<file path="config.mk">
export PLATFORM = ihp-sg13g2
export DESIGN_NAME = jgate_unit
export DESIGN_NICKNAME = d
export VERILOG_FILES = /design/src/rtl/jgate_pkg.sv /design/src/rtl/jgate_slice.sv /design/src/rtl/jgate_unit.sv
export SDC_FILE = /design/constraint.sdc
export NUM_CORES = 1
export LEC_CHECK = 0
export ABC_AREA = 1
export BUFFER_PORTS_ARGS = -buffer_cell sg13g2_buf_2
export CAP_MARGIN = 20
export CORE_MARGIN = 20
export CORE_UTILIZATION = 43
export CTS_CLUSTER_SIZE = 8
export DETAILED_ROUTE_END_ITERATION = 12
export GPL_TIMING_DRIVEN = 0
export PLACE_DENSITY = 0.84
export SETUP_SLACK_MARGIN = 0.3
export SLEW_MARGIN = 20
export SYNTH_ARGS = -nofsm -noshare
export SYNTH_HDL_FRONTEND = slang
export SYNTH_SLANG_ARGS = --single-unit
export TNS_END_PERCENT = 20
</file>
<file path="constraint.sdc">
create_clock -name clk -period 0.8 [get_ports clk]
set_clock_uncertainty 0.2 [all_clocks]
set_input_delay 0.12 -clock clk [delete_from_list [all_inputs] [get_ports clk]]
set_output_delay 0.12 -clock clk [all_outputs]
set_load 0.05 [all_outputs]
</file>
<file path="src/rtl/jgate_pkg.sv">
// rtl/jgate_pkg.sv - shared operation encodings for the jgate unit
//
// Purpose : Holds the 2-bit operation select type used by the registered
//           path of jgate_unit and by every jgate_slice instance.
// Contents: jgate_op_e  - OP_AND / OP_OR / OP_NOT / OP_NAND
//           JGATE_DEFAULT_WIDTH - default operand width
package jgate_pkg;

   localparam int JGATE_DEFAULT_WIDTH = 8;

   typedef enum logic [1:0] {
      OP_AND  = 2'b00,
      OP_OR   = 2'b01,
      OP_NOT  = 2'b10,   // NOT of operand a only; b is ignored
      OP_NAND = 2'b11
   } jgate_op_e;

endpackage

</file>
<file path="src/rtl/jgate_slice.sv">
// rtl/jgate_slice.sv - one-bit gate slice with operation select
//
// Purpose : Computes AND, OR and NOT for a single bit position and selects
//           one of AND / OR / NOT / NAND for the registered path.
// Ports   : i_a, i_b - operand bits
//           i_op     - operation select (jgate_op_e)
//           o_and    - i_a & i_b
//           o_or     - i_a | i_b
//           o_not    - ~i_a
//           o_sel    - result chosen by i_op
module jgate_slice
   import jgate_pkg::*;
(
   input  logic      i_a,
   input  logic      i_b,
   input  jgate_op_e i_op,
   output logic      o_and,
   output logic      o_or,
   output logic      o_not,
   output logic      o_sel
);

   logic w_and;
   logic w_or;
   logic w_not;
   logic w_nand;

   and g_and  (w_and,  i_a, i_b);
   or  g_or   (w_or,   i_a, i_b);
   not g_not  (w_not,  i_a);
   // NAND reuses the AND gate output rather than a separate NAND primitive.
   not g_nand (w_nand, w_and);

   assign o_and = w_and;
   assign o_or  = w_or;
   assign o_not = w_not;

   always_comb begin
      o_sel = w_and;
      case (i_op)
         OP_AND:  o_sel = w_and;
         OP_OR:   o_sel = w_or;
         OP_NOT:  o_sel = w_not;
         OP_NAND: o_sel = w_nand;
         default: o_sel = w_and;
      endcase
   end

endmodule

</file>
<file path="src/rtl/jgate_unit.sv">
// rtl/jgate_unit.sv - bitwise gate unit with combinational and registered outputs
//
// Purpose : Bitwise AND / OR / NOT of two WIDTH-bit operands presented
//           combinationally, plus a one-cycle registered result of the
//           operation chosen by op, captured when valid_in is high.
// Ports   : clk      - rising-edge clock
//           reset    - synchronous, active-high; clears y_q and valid_q only
//           a, b     - operands (b unused by NOT)
//           op       - registered-path select (jgate_op_e encoding)
//           valid_in - capture enable for the registered path
//           and_y    - a & b   (combinational)
//           or_y     - a | b   (combinational)
//           not_y    - ~a      (combinational)
//           y_q      - registered selected result
//           valid_q  - high when y_q was loaded on the previous edge
module jgate_unit
   import jgate_pkg::*;
#(
   parameter int WIDTH = JGATE_DEFAULT_WIDTH
) (
   input  logic             clk,
   input  logic             reset,
   input  logic [WIDTH-1:0] a,
   input  logic [WIDTH-1:0] b,
   input  logic [1:0]       op,
   input  logic             valid_in,
   output logic [WIDTH-1:0] and_y,
   output logic [WIDTH-1:0] or_y,
   output logic [WIDTH-1:0] not_y,
   output logic [WIDTH-1:0] y_q,
   output logic             valid_q
);

   jgate_op_e        w_op;
   logic [WIDTH-1:0] w_and;
   logic [WIDTH-1:0] w_or;
   logic [WIDTH-1:0] w_not;
   logic [WIDTH-1:0] w_sel;

   // Declaration initialisers give the power-up state ahead of any reset.
   logic [WIDTH-1:0] r_y_q     = '0;
   logic             r_valid_q = 1'b0;

   assign w_op = jgate_op_e'(op);

   // Each slice sees only its own bit position, so no cross-bit paths exist.
   for (genvar gi = 0; gi < WIDTH; gi++) begin : g_slice
      jgate_slice u_slice (
         .i_a   (a[gi]),
         .i_b   (b[gi]),
         .i_op  (w_op),
         .o_and (w_and[gi]),
         .o_or  (w_or[gi]),
         .o_not (w_not[gi]),
         .o_sel (w_sel[gi])
      );
   end

   assign and_y = w_and;
   assign or_y  = w_or;
   assign not_y = w_not;

   // Reset has priority over a simultaneous capture; valid_q mirrors the
   // previous edge's valid_in while y_q holds across idle edges.
   always_ff @(posedge clk) begin
      if (reset) begin
         r_y_q     <= '0;
         r_valid_q <= 1'b0;
      end else begin
         r_valid_q <= valid_in;
         if (valid_in) begin
            r_y_q <= w_sel;
         end
      end
   end

   assign y_q     = r_y_q;
   assign valid_q = r_valid_q;

endmodule

</file>
==> results of run 1 <==
-- timing repair --
action,in CTS
endpoints found under the hold margin,8
gates cloned,0
gates resized for setup,67
endpoints found under the setup margin,42
pin swaps,3
-- cells in the mapped netlist --
master	count	area share, %
buf_8	1	1.4
buf_4	1	0.88
nor2b_1	1	0.55
nand2_2	1	0.66
nand3_1	8	4.4
nor2_1	15	6.6
tiehi	1	0.44
inv_1	25	8.2
nand2_1	40	18
buf_16	3	8.2
inv_8	2	2.2
buf_1	24	11
a21oi_1	1	0.55
nor2_2	1	0.66
o21ai_1	8	4.4
a21oi_2	7	6.1
dfrbpq_1	9	27
-- cells by family after synthesis --
| kind of cell | count (synthesis) | synth area share [%] |
|---|---|---|
| compound gates | 16 | 11.07 |
| buf+inv | 56 | 31.47 |
| flops | 9 | 26.64 |
| other cells | 1 | 0.4386 |
| simple gates | 66 | 30.37 |
-- through the flow --
stage,hold slack [ns],instances
after global placement,0.03899,206
after CTS,-0.1272,213
after detailed placement,0.05377,209
after floorplan,-0.02722,156
==> results.cfg, run 1 <==
[clock_tree]
clockBufferDepth = 2
h-tree-depth = 1
cts-root-buf = buf_2
numCtsBuffers = 3
cts_setup_buffers = 0
cts_num_sinks = 9

[placement]
numPortBuffers = 50
place_area_um2 = 2214
pre_cts_slack_ns = -0.2813
gp_congestion = 0.5889
dp_hpwl_mm = 3.559

[synthesis]
netlist_area_um2 = 1655
netlist_instances = 148
synth_area_per_cell_um2 = 11.18
synth_seq_cells = 9
yosys_warnings = 1
ys_seq_area_share_pct = 26.64
yosys.cell_types.count = 17

[floorplan]
ios = 54
die_w_um = 102.0
initial_core_util_pct = 47.50
std_cell_rows = 15
die_h_um = 102.0

[global_routing]
grt_max_degree = 9

[status]
lastStage = global routing
status = aborted with a tool error
first-error = [ERROR DPL-0038] Utilization greater than 100%, impossible to legalize

[sta]
worstEpCategory = primary output
grt_repair_worst_endpoint = y_q[3]
==> run 2, diff against run 1 <==
- CORE_AREA: not set -> 20 20 111 114
- CORE_MARGIN: 20 -> not set
- CORE_UTILIZATION: 43 -> not set
- CTS_CLUSTER_SIZE: 8 -> not set
- DIE_AREA: not set -> 0 0 131 134
- PLACE_DENSITY: 0.84 -> not set
- PLACE_DENSITY_LB_ADDON: not set -> 0.15
- SETUP_SLACK_MARGIN: 0.3 -> not set
- clock period: 0.8 -> 1 ns (I/O delays scaled with it)
==> run 2 against run 1 <==
  * The flow now finishes without violations
  * Area after synthesis unchanged
  * Synthesized cell count unchanged
==> results.cfg, run 2 <==
[pwr]
switching_power_uw = 335.7
clkPwrFrac_pct = 18.3
power.leakage_uw = 0.3824
p_int_uw = 764.2
ir_drop_uv = 2867
power.share.switching_pct = 30.51
powerDensity_nw_per_um2 = 484.4
pwr-share-seq_pct = 47.4
p_comb_share_pct = 34.3
p_total_uw = 1100

[synthesis]
yosys.cell_types.count = 17
netlist_instances = 148
synth_seq_cells = 9
yosys_warnings = 1
ys_seq_area_share_pct = 26.64
synth-compound-area-share_pct = 11.07
netlist_area_um2 = 1655
synth_xor_xnor_area_share_pct = 0
synth_area_per_cell_um2 = 11.18
synthFlopType = dfrbpq_1
synth_most_common_cell = nand2_1
synth_top_area_share_pct = 26.64
synthTopCellsByArea = dfrbpq_1, nand2_1, buf_1
synth_mux_area_share_pct = 0
synth_comb_area_leader = buffers and inverters
synth_simple_gate_area_share_pct = 30.37
yosys.area.top_type = dfrbpq_1
synth_common_cells = nand2_1, inv_1, buf_1

[floorplan]
die_h_um = 134
taps = 0
ios = 54
die_area_um2 = 17550
die_w_um = 131
initial_core_util_pct = 20.11
core_um2 = 8230
std_cell_rows = 24

[global_routing]
gr-total-overflow = 0
use_metal4_pct = 0
grt_util_metal2_pct = 8.267
grt.busiest_layer = Metal2
track_usage_pct = 3.578
grt_pass1_vias = 1056
grt_pass1_wl_mm = 6.796
antenna_found_initial = 0
grt_max_degree = 9
use_metal3_pct = 6.291

[hold_path]
hold_depth = 4
hold_class = primary input to flip-flop
hold_end = y_q[5]$_SDFFE_PP0P_
worstHoldStart = b[5]

[setup_path]
reg2reg_depth = 2
timing.rr.start = y_q[0]$_SDFFE_PP0P_
cp_max_fo = 3
rr_endpoint = y_q[0]$_SDFFE_PP0P_
cp_data_required_time_ns = 0.65
r2r_slack_ns = 0.33
worstSetupEndpointType = primary output
worstSetupPathType = primary input to primary output
worst_setup_path_start_kind = primary input
crit_arrival_ns = 0.56

[cells_and_area]
fin_cells = 215
final_common_cell = buf_2
fill_cells = 598
final_nets = 237
area_delta_synth_final_pct = 37.28
largest_reg_flops = 8
diodes = 0
drive_gt1_share_pct = 32.56
multiInputGateArea_um2 = 685.8
final_cell_mix = buf_2, nand2_1, inv_1, buf_1, nor2_1
seqCellArea_um2 = 440.9

[placement]
placedCellCount = 209
gp_congestion = 0.5200
dp_hpwl_mm = 3.636
pre_cts_slack_ns = -0.1486
numPortBuffers = 50

[detailed_routing]
drtIter0Drc = 15
wire_per_inst_um = 20.18
ant_nets = 0
vias = 922
avgViaCountPerCell = 4.288
drt_pass1_iterations = 2
wl_mm = 4.339
drc = 0

[status]
status = complete, no violations

[sta]
timing.final.max_slew_violations = 0
drv_fanout = 0
finalHoldViolCount = 0
worst_slack_ns = 0.08746
rsz0062_at_grt = false
finalSetupViolCount = 0
period_share_pct = 91.25
worst-slew-pin-transition_ns = 0.1852
fmax_mhz = 1096
min_period_ns = 0.9125
slew_headroom_pct = 92.61

[clock_tree]
clk_latency_ns = 0.17
cts_tree = built
cts-root-buf = buf_4
numCtsBuffers = 3
h-tree-depth = 1
cts_num_sinks = 9
clockBufferDepth = 2
clk_pin_slew_ns = 0.04

[job]
drv_cap = 0
==> run 2: cell counts after synthesis <==
No cell type changed its count.
==> run 2: worst max-delay path by stage <==
stage | start | slack [ns] | endpoint | cells past startpoint
2_1_floorplan | valid_in | 0.18 | y_q[4]$_SDFFE_PP0P_ | 5
3_3_place_gp | op[0] | 0.09 | y_q[3]$_SDFFE_PP0P_ | 6
3_5_place_dp | op[0] | -0.15 | y_q[3]$_SDFFE_PP0P_ | 7
4_1_cts | op[0] | 0.03 | y_q[3]$_SDFFE_PP0P_ | 7
5_1_grt | valid_in | 0.007 | y_q[4]$_SDFFE_PP0P_ | 6
6_report | a[6] | 0.09 | or_y[6] | 5
==> run 2: cell families after synthesis <==
logic type	Yosys count
AO/OA/AOI/OAI	16
buffers and inverters	56
AND/OR/NAND/NOR	66
flip-flops	9
other	1
==> run 2: final cells by class <==
cell class / instances / area share (%)
Timing Repair Buffer: 55 / 22.44
Clock inverter: 1 / 0.2396
Tie cell: 9 / 2.875
Sequential cell: 9 / 19.41
Inverter: 27 / 7.588
Multi-Input combinational cell: 82 / 30.19
Buffer: 29 / 15.34
Clock buffer: 3 / 1.917
==> run 2: layer usage <==
| metal | wire length [um] | up-vias |
|---|---|---|
| Metal5 | 0 | - |
| Metal4 | 0 | 0 |
| Metal3 | 2063 | 0 |
| Metal2 | 2275 | 375 |
| Metal1 | - | 547 |
==> run 2: timing repair <==
item                                    CTS  global route
endpoints found under the hold margin     2             0
setup buffers                             0             0
endpoints found under the setup margin    0             5
gates resized for setup                   0             1
hold buffers                              2             0
==> run 2: worst max-delay path: stages <==
cell	delay (ns)
buf_2	0.06
inv_1	0.06
nand2_1	0.08
buf_1	0.08
buf_2	0.14
==> run 2: power groups by stage <==
stage          Sequential (uW)  Combinational [uW]  Clock [uW]
2_1_floorplan              568                 220           0
6_report                   522                 377         201
3_5_place_dp               527                 379           0
5_1_grt                    524                 412         225
3_3_place_gp               527                 377           0
4_1_cts                    522                 384         211
==> run 2: per-stage QoR <==
step           utilization (%)  area, um^2  setup TNS [ns]  hold WS [ns]
3_5_place_dp             26.59        2188          -1.130       0.07167
5_1_grt                  27.60        2272               0       0.03051
3_3_place_gp             26.32        2166               0       0.07157
6_report                 27.60        2272               0       0.02198
4_1_cts                  27.58        2270               0       0.01566
2_1_floorplan                -        1713               0      0.002779
No activity file was read; power rests on OpenSTA's default activity.
==> run 3, diff against run 2 <==
- clock period: 1 -> 1.1 ns (I/O delays scaled with it)
==> run 3 against run 2 <==
  * First-iteration DRC count increased by 13%
  * Register-to-register slack improved by 0.10 ns
  * Clock-buffer cell count unchanged
  * Core utilization unchanged
  * Clock power decreased by 10%
  * Hold slack improved by 0.015 ns
  * Via count decreased by 0.11%
==> results.cfg, run 3 (synthesis results as in run 2) <==
[floorplan]
core_um2 = 8230
ios = 54
die_area_um2 = 17550
std_cell_rows = 24
initial_core_util_pct = 20.11
taps = 0
die_w_um = 131
die_h_um = 134

[detailed_routing]
metal4_length_um = 0
drc = 0
wirelength_metal2_mm = 2.273
drt_pass1_iterations = 2
wl_mm = 4.315
vias = 921
ant_nets = 0
drtIter0Drc = 17
wire_per_inst_um = 20.07
metal3_length_mm = 2.041
avgViaCountPerCell = 4.284

[sta]
slew_headroom_pct = 88.68
rsz0062_at_grt = false
finalSetupViolCount = 0
timing.setup.tns_ns = 0
timing.final.max_slew_violations = 0
period_share_pct = 91.11
min_period_ns = 1.002
fmax_mhz = 997.8
finalHoldViolCount = 0
drv_fanout = 0
worst-slew-pin-transition_ns = 0.2837

[cells_and_area]
final_common_cell = buf_2
final_cell_mix = buf_2, nand2_1, buf_1
final_nets = 237
fin_cells = 215
drive_gt1_share_pct = 32.56
final_util_pct = 27.60
largest_reg_flops = 8
diodes = 0
area_delta_synth_final_pct = 37.28

[global_routing]
grt_pass1_wl_mm = 6.760
grt_max_degree = 9
gr-total-overflow = 0
track_usage_pct = 3.566
antenna_found_initial = 0
grt_pass1_vias = 1053

[clock_tree]
clk_pin_slew_ns = 0.04
clk_latency_ns = 0.17
h-tree-depth = 1
clockBufferDepth = 2
cts_num_sinks = 9
cts_setup_buffers = 0
numCtsBuffers = 3
cts_tree = built
cts-root-buf = buf_4

[placement]
gp_congestion = 0.5200
dp_hpwl_mm = 3.636
numPortBuffers = 50
placedCellCount = 209

[status]
status = complete, no violations

[setup_path]
cp_data_required_time_ns = 0.95
worstSetupPathType = primary input to flip-flop
cp_max_fo = 8
worstSetupEndpointType = flip-flop
worst_setup_path_start_kind = primary input
crit_arrival_ns = 0.85

[pwr]
power.leakage_uw = 0.3820
powerDensity_nw_per_um2 = 439.6
p_total_uw = 998.6
ir_drop_uv = 2607

[job]
drv_cap = 0

[hold_path]
hold_class = primary input to flip-flop
-- run 3: cell types whose count changed in the layout (fill, tap and decap cells not counted) --
cell and change:
inv_2 +1, buf_2 -1, inv_1 -1, buf_1 +1
-- run 3: timing repair --
| item | CTS | global route |
|---|---|---|
| hold buffers | 2 | 0 |
| endpoints found under the setup margin | 0 | 8 |
| endpoints found under the hold margin | 2 | 0 |
| gates resized for setup | 0 | 1 |
-- run 3: worst paths after layout --
path	slack, ns	cells past startpoint	to	from
max	0.1	5	y_q[0]$_SDFFE_PP0P_	reset
min	0.04	4	y_q[5]$_SDFFE_PP0P_	b[5]
max reg2reg	0.43	2	y_q[0]$_SDFFE_PP0P_	y_q[0]$_SDFFE_PP0P_
min reg2reg	0.14	2	y_q[5]$_SDFFE_PP0P_	y_q[5]$_SDFFE_PP0P_
-- run 3: critical path, cell delays in order --
cell and delay [ns]:
dlygate4sd3_1 0.36, buf_2 0.08, inv_2 0.09, o21ai_1 0.09
a21oi_2 0.06
-- run 3: layout make-up --
class / instances / area (um^2)
multi-input cells: 82 / 685.8
plain buffers: 29 / 348.4
tie cells: 9 / 65.32
inverters: 27 / 174.2
flip-flops and latches: 9 / 440.9
clock buffers: 3 / 43.55
repair buffers: 55 / 508.0
clock inverters: 1 / 5.443
fillers: 599 / 5958
-- run 3: power by group --
part           switching (uW)  internal [uW]
Clock                    78.1            103
Combinational             219            124
Sequential               6.76            468
-- run 3: metal layers --
layer   share of wire, %  global-route usage, %  vias to the layer above
Metal5                 0                      0                        -
Metal1                 -                      -                      548
Metal3                47                  6.291                        0
Metal4                 0                      0                        0
Metal2                53                  8.212                      373
-- run 3: through the flow --
stage	hold WS, ns	instance area, um^2	setup slack [ns]
finish	0.03736	2272	0.09776
global placement	0.08657	2166	0.1714
floorplan	0.01778	1713	0.2681
detailed placement	0.08667	2188	-0.06360
global route	0.04471	2272	0.05557
CTS	0.03067	2270	0.01441
